==> src/rtl/i2s_adc_receiver.sv <==
// I2S ADC receiver: samples ADCLRCK/ADCDAT on rising BCLK, assembles
// MSB-first words after the one-bit I2S delay slot, emits one sample plus
// a single-cycle valid per selected channel slot, and counts short frames.
module i2s_adc_receiver #(
  parameter int DATA_W = 16,
  parameter int CH_SEL = 0    // 0 = left only, 1 = right only, 2 = both
) (
  input  logic              i_clk,
  input  logic              i_rst,
  input  logic              i_enable,
  input  logic              i_adclrck,
  input  logic              i_adcdat,
  output logic [DATA_W-1:0] o_data,
  output logic              o_valid,
  output logic              o_channel,
  output logic [7:0]        o_err_cnt,
  output logic [1:0]        o_state
);

  localparam logic [1:0] S_IDLE  = 2'd0;
  localparam logic [1:0] S_SYNC  = 2'd1;
  localparam logic [1:0] S_SHIFT = 2'd2;
  localparam logic [1:0] S_HOLD  = 2'd3;

  localparam int CNT_W = $clog2(DATA_W + 1);

  logic              r_lrck_d;
  logic [1:0]        r_state;
  logic [CNT_W-1:0]  r_cnt;
  logic [DATA_W-1:0] r_shift;
  logic [DATA_W-1:0] r_data;
  logic              r_valid;
  logic              r_channel;
  logic [7:0]        r_err_cnt;

  logic w_edge;
  logic w_sel;
  logic w_last;

  // The cycle carrying an LRCK transition is the I2S delay bit; data starts
  // one cycle later. Selection is judged on the new LRCK level.
  assign w_edge = (i_adclrck != r_lrck_d);
  assign w_sel  = (CH_SEL == 2) ? 1'b1 : (i_adclrck == (CH_SEL == 1));
  assign w_last = (r_cnt == CNT_W'(DATA_W - 1));

  // LRCK history tracks the pin unconditionally (even in reset or IDLE) so
  // that leaving reset or enabling never sees a phantom edge.
  always_ff @(posedge i_clk) begin
    r_lrck_d <= i_adclrck;
  end

  // Capture FSM: sync to an LRCK edge, shift DATA_W bits, then hold until
  // the next edge. An edge inside SHIFT is a short frame: count it and
  // restart on that same edge. Disable aborts silently.
  always_ff @(posedge i_clk) begin
    if (i_rst) begin
      r_state   <= S_IDLE;
      r_cnt     <= '0;
      r_shift   <= '0;
      r_data    <= '0;
      r_valid   <= 1'b0;
      r_channel <= 1'b0;
      r_err_cnt <= 8'd0;
    end else begin
      r_valid <= 1'b0;
      if (!i_enable) begin
        r_state <= S_IDLE;
        r_cnt   <= '0;
      end else begin
        case (r_state)
          S_IDLE: r_state <= S_SYNC;
          S_SYNC, S_HOLD: begin
            if (w_edge) begin
              r_cnt   <= '0;
              r_state <= w_sel ? S_SHIFT : S_HOLD;
            end
          end
          S_SHIFT: begin
            if (w_edge) begin
              if (r_err_cnt != 8'hFF) r_err_cnt <= r_err_cnt + 8'd1;
              r_cnt   <= '0;
              r_state <= w_sel ? S_SHIFT : S_HOLD;
            end else begin
              r_shift <= {r_shift[DATA_W-2:0], i_adcdat};
              if (w_last) begin
                r_data    <= {r_shift[DATA_W-2:0], i_adcdat};
                r_channel <= r_lrck_d;
                r_valid   <= 1'b1;
                r_cnt     <= '0;
                r_state   <= S_HOLD;
              end else begin
                r_cnt <= r_cnt + CNT_W'(1);
              end
            end
          end
          default: r_state <= S_IDLE;
        endcase
      end
    end
  end

  assign o_data    = r_data;
  assign o_valid   = r_valid;
  assign o_channel = r_channel;
  assign o_err_cnt = r_err_cnt;
  assign o_state   = r_state;

endmodule

==> config.mk <==
export PLATFORM = ihp-sg13g2
export DESIGN_NAME = i2s_adc_receiver
export DESIGN_NICKNAME = d
export VERILOG_FILES = /design/src/rtl/i2s_adc_receiver.sv
export SDC_FILE = /design/constraint.sdc
export NUM_CORES = 1
export LEC_CHECK = 0
export BUFFER_PORTS_ARGS = -buffer_cell sg13g2_buf_2
export CORE_AREA = 35 35 147 106
export CTS_BUF_LIST = sg13g2_buf_2 sg13g2_buf_4 sg13g2_buf_8
export DETAILED_ROUTE_END_ITERATION = 7
export DIE_AREA = 0 0 182 141
export PLACE_DENSITY = 0.92
export SLEW_MARGIN = 20
export SYNTH_ARGS = -nofsm -noshare
export SYNTH_HDL_FRONTEND = slang
export SYNTH_SLANG_ARGS = --single-unit
==> constraint.sdc <==
create_clock -name i_clk -period 1.6 [get_ports i_clk]
set_clock_uncertainty 0.15 [all_clocks]
set_input_delay 0.24 -clock i_clk [delete_from_list [all_inputs] [get_ports i_clk]]
set_output_delay 0.24 -clock i_clk [all_outputs]
set_load 0.01 [all_outputs]
==> metrics.txt <==
max-cap viol count=0; Hold/Removal Path Class=in -> reg; Root Driver=buf_4; CTS Buffer Depth=2; vias per cell=5.43; post-synth top area share=between 50 and 60%; vias in the first global route=around 2000; multiplexer share of the synthesized area=less than 1%; RSZ-0062 raised after global routing=no; Yosys reg bits=between 40 and 50; crit path setup slack, layout=just over 0.05 ns; maximum VDD drop=approximately 2.9 mV; Layout area overhead=20.0%; share of post-route cells with drive strength above 1=a little under a fifth; Crit. Startpoint=i_adclrck; main combinational cell family by area after synthesis=simple AND/OR/NAND/NOR gates; routed wire length=between 7 and 8 mm; final worst path period need=approximately 1.5 ns; Worst setup SP type=input port; DIE HEIGHT=around 140 um; Main synth FF type=dfrbpq_1; total gr overflow=0; global-route wire length before repair=12.1 mm; final net count=approximately 350; Compound-Gate Fraction of Synth Area=roughly an eighth; CTS tree=done; total number of vias=about 1900; CTS H-tree lvls=3; Leak Pwr=~0.18 uW; worst slack, placed=~0.17 ns; Final ANT Viol Nets=0; Distinct cells, synth=32; max-fanout violation count=0; Slew @ Worst Pin=about 0.32 ns; status=completed; worst hold slack=0.0374 ns; gp weighted congestion=0.490; num tapcells=0; initial antenna violation count=0; P per Cell Area=roughly 440 nW/um2; number of CTS-inserted buffers=9; Initial Utilization=a little under three fifths; Worst Path Max Fanout=8; largest net degree at the start of global routing=9; final hold vios=0; Max Clk Rate=~650 MHz; most common cell in the netlist=nand2_1; Commonest cells post-synth=59 x nand2_1, 49 x dfrbpq_1, 33 x a21oi_1; Setup crit end kind=flip-flop; die area=25700 um2; sequential area share after synthesis=roughly 56%; top post-synthesis cells by area=dfrbpq_1 56%, nand2_1 10%, a21oi_1 7.0%, a21oi_2 3.4%, nand2_2 2.6%; drt first-iter violations=78; Synth Cell Area=4250 um2; Syn Area/Cell=about 17 um2; xor/xnor cell area share of the yosys netlist=approximately 1%; Critical Path AT=about 1.5 ns; port buffer count=32; first-pass iteration count of the detailed router=4; YS warnings=1; PostCTS Resize Cnt=0; worst r2r src=o_state[0]$_SDFFE_PP0P_; largest area contributor in the netlist=dfrbpq_1; num ports=33; Final Slew Violations=0; drt wl/cell=approximately 22 um; Core Region=around 7600 um2; worst hold start=i_adcdat; Final Setup Violations=0; GRT Total Usage=between 4 and 5%; kind of critical path=in -> reg; clk sinks=slightly below 50; Critical Path RT=around 1.6 ns; Post-CTS Setup Bufs=0; final worst-path cycle share=about 97%; dpl hpwl=slightly above 6 mm; Setup TNS=0 ns; synthesized instance count=about 250; clock-pin slew on the worst setup and hold paths=about 0.050 ns; headroom to the max-slew limit=approximately 90%; # rows=18; post-synthesis simple-gate area fraction=25.0%; Die X-Extent=~180 um; drc violations=0; # fillers=375; Worst-Skew Late Latency=about 0.24 ns; Diodes inserted=0
[worst max-delay path, stage by stage]
cell	delay [ns]
dlygate4sd3_1	0.35
buf_2	0.10
xor2_1	0.24
or4_1	0.24
buf_2	0.16
nand2_1	0.10
a21oi_2	0.07
[what timing repair did]
item,CTS,global route
hold buffers,2,1
hold endpoints to repair,2,1
setup endpoints to repair,0,7
[logic make-up (layout without fill, tap and decap cells)]
kind of cell,Yosys count,after routing
xor+xnor,3,3
simple gates,122,122
compound gates,53,53
other cells,1,49
buf+inv,19,74
flops,49,49
mux,1,1
[state kept, by name, summed over array words and instances (netlist names)]
register / cells
o_channel: 1
o_data: 16
r_lrck_d: 1
r_shift: 15
o_valid: 1
o_state: 2
r_cnt: 5
o_err_cnt: 8
[power by group]
part           internal, uW  switching, uW
registers              1650           2.79
clock network           220            277
logic                  18.0           50.2
total                  1890            330
[metrics by stage]
step	total power [uW]	utilization, %	cell area [um2]	cells
finish	2220	67.0	5100	351
global route	2290	67.0	5100	351
CTS	2230	66.8	5090	350
detailed placement	1740	64.2	4880	332
global placement	1740	64.2	4880	332
floorplan	1720	-	4600	296
[worst paths after layout]
kind | endpoint | slack, ns | cells past startpoint
min | o_data[0]$_SDFFE_PP0P_ | 0.04 | 3
max reg2reg | o_err_cnt[5]$_SDFFE_PP0P_ | 0.21 | 5
min reg2reg | r_cnt[4]$_SDFFE_PP0P_ | 0.15 | 1
max | o_channel$_SDFFE_PP0P_ | 0.05 | 7
[placed cells by master, fill, tap and decap left out, types with 2 or more instances in the layout]
cell type,instances
a21oi_1,33
a21oi_2,10
and2_1,3
and3_1,2
and4_1,4
buf_1,15
buf_2,34
buf_4,10
dfrbpq_1,49
dlygate4sd3_1,3
inv_1,12
nand2_1,59
nand2_2,10
nand2b_1,4
nand3_1,3
nand4_1,2
nor2_1,13
nor2b_1,4
nor3_1,8
nor4_1,4
o21ai_1,7
or2_1,2
or4_1,2
tiehi,49
xnor2_1,2
[routing by layer]
metal	up-vias	track usage, %	wire length (um)
Metal3	44	6.69	3490
Metal5	-	0	0
Metal1	1025	-	-
Metal4	0	0	178
Metal2	836	10.2	4130
[cell type report]
cell class | count | area (um2) | share of cell area, %
Clock buffer | 9 | 131 | 2.56
Sequential cell | 49 | 2400 | 47.0
Inverter | 5 | 27.2 | 0.533
Timing Repair Buffer | 53 | 481 | 9.42
Clock inverter | 7 | 38.1 | 0.747
Multi-Input combinational cell | 179 | 1670 | 32.7
Tie cell | 49 | 356 | 6.97
Power figures use the tool's default switching activity.
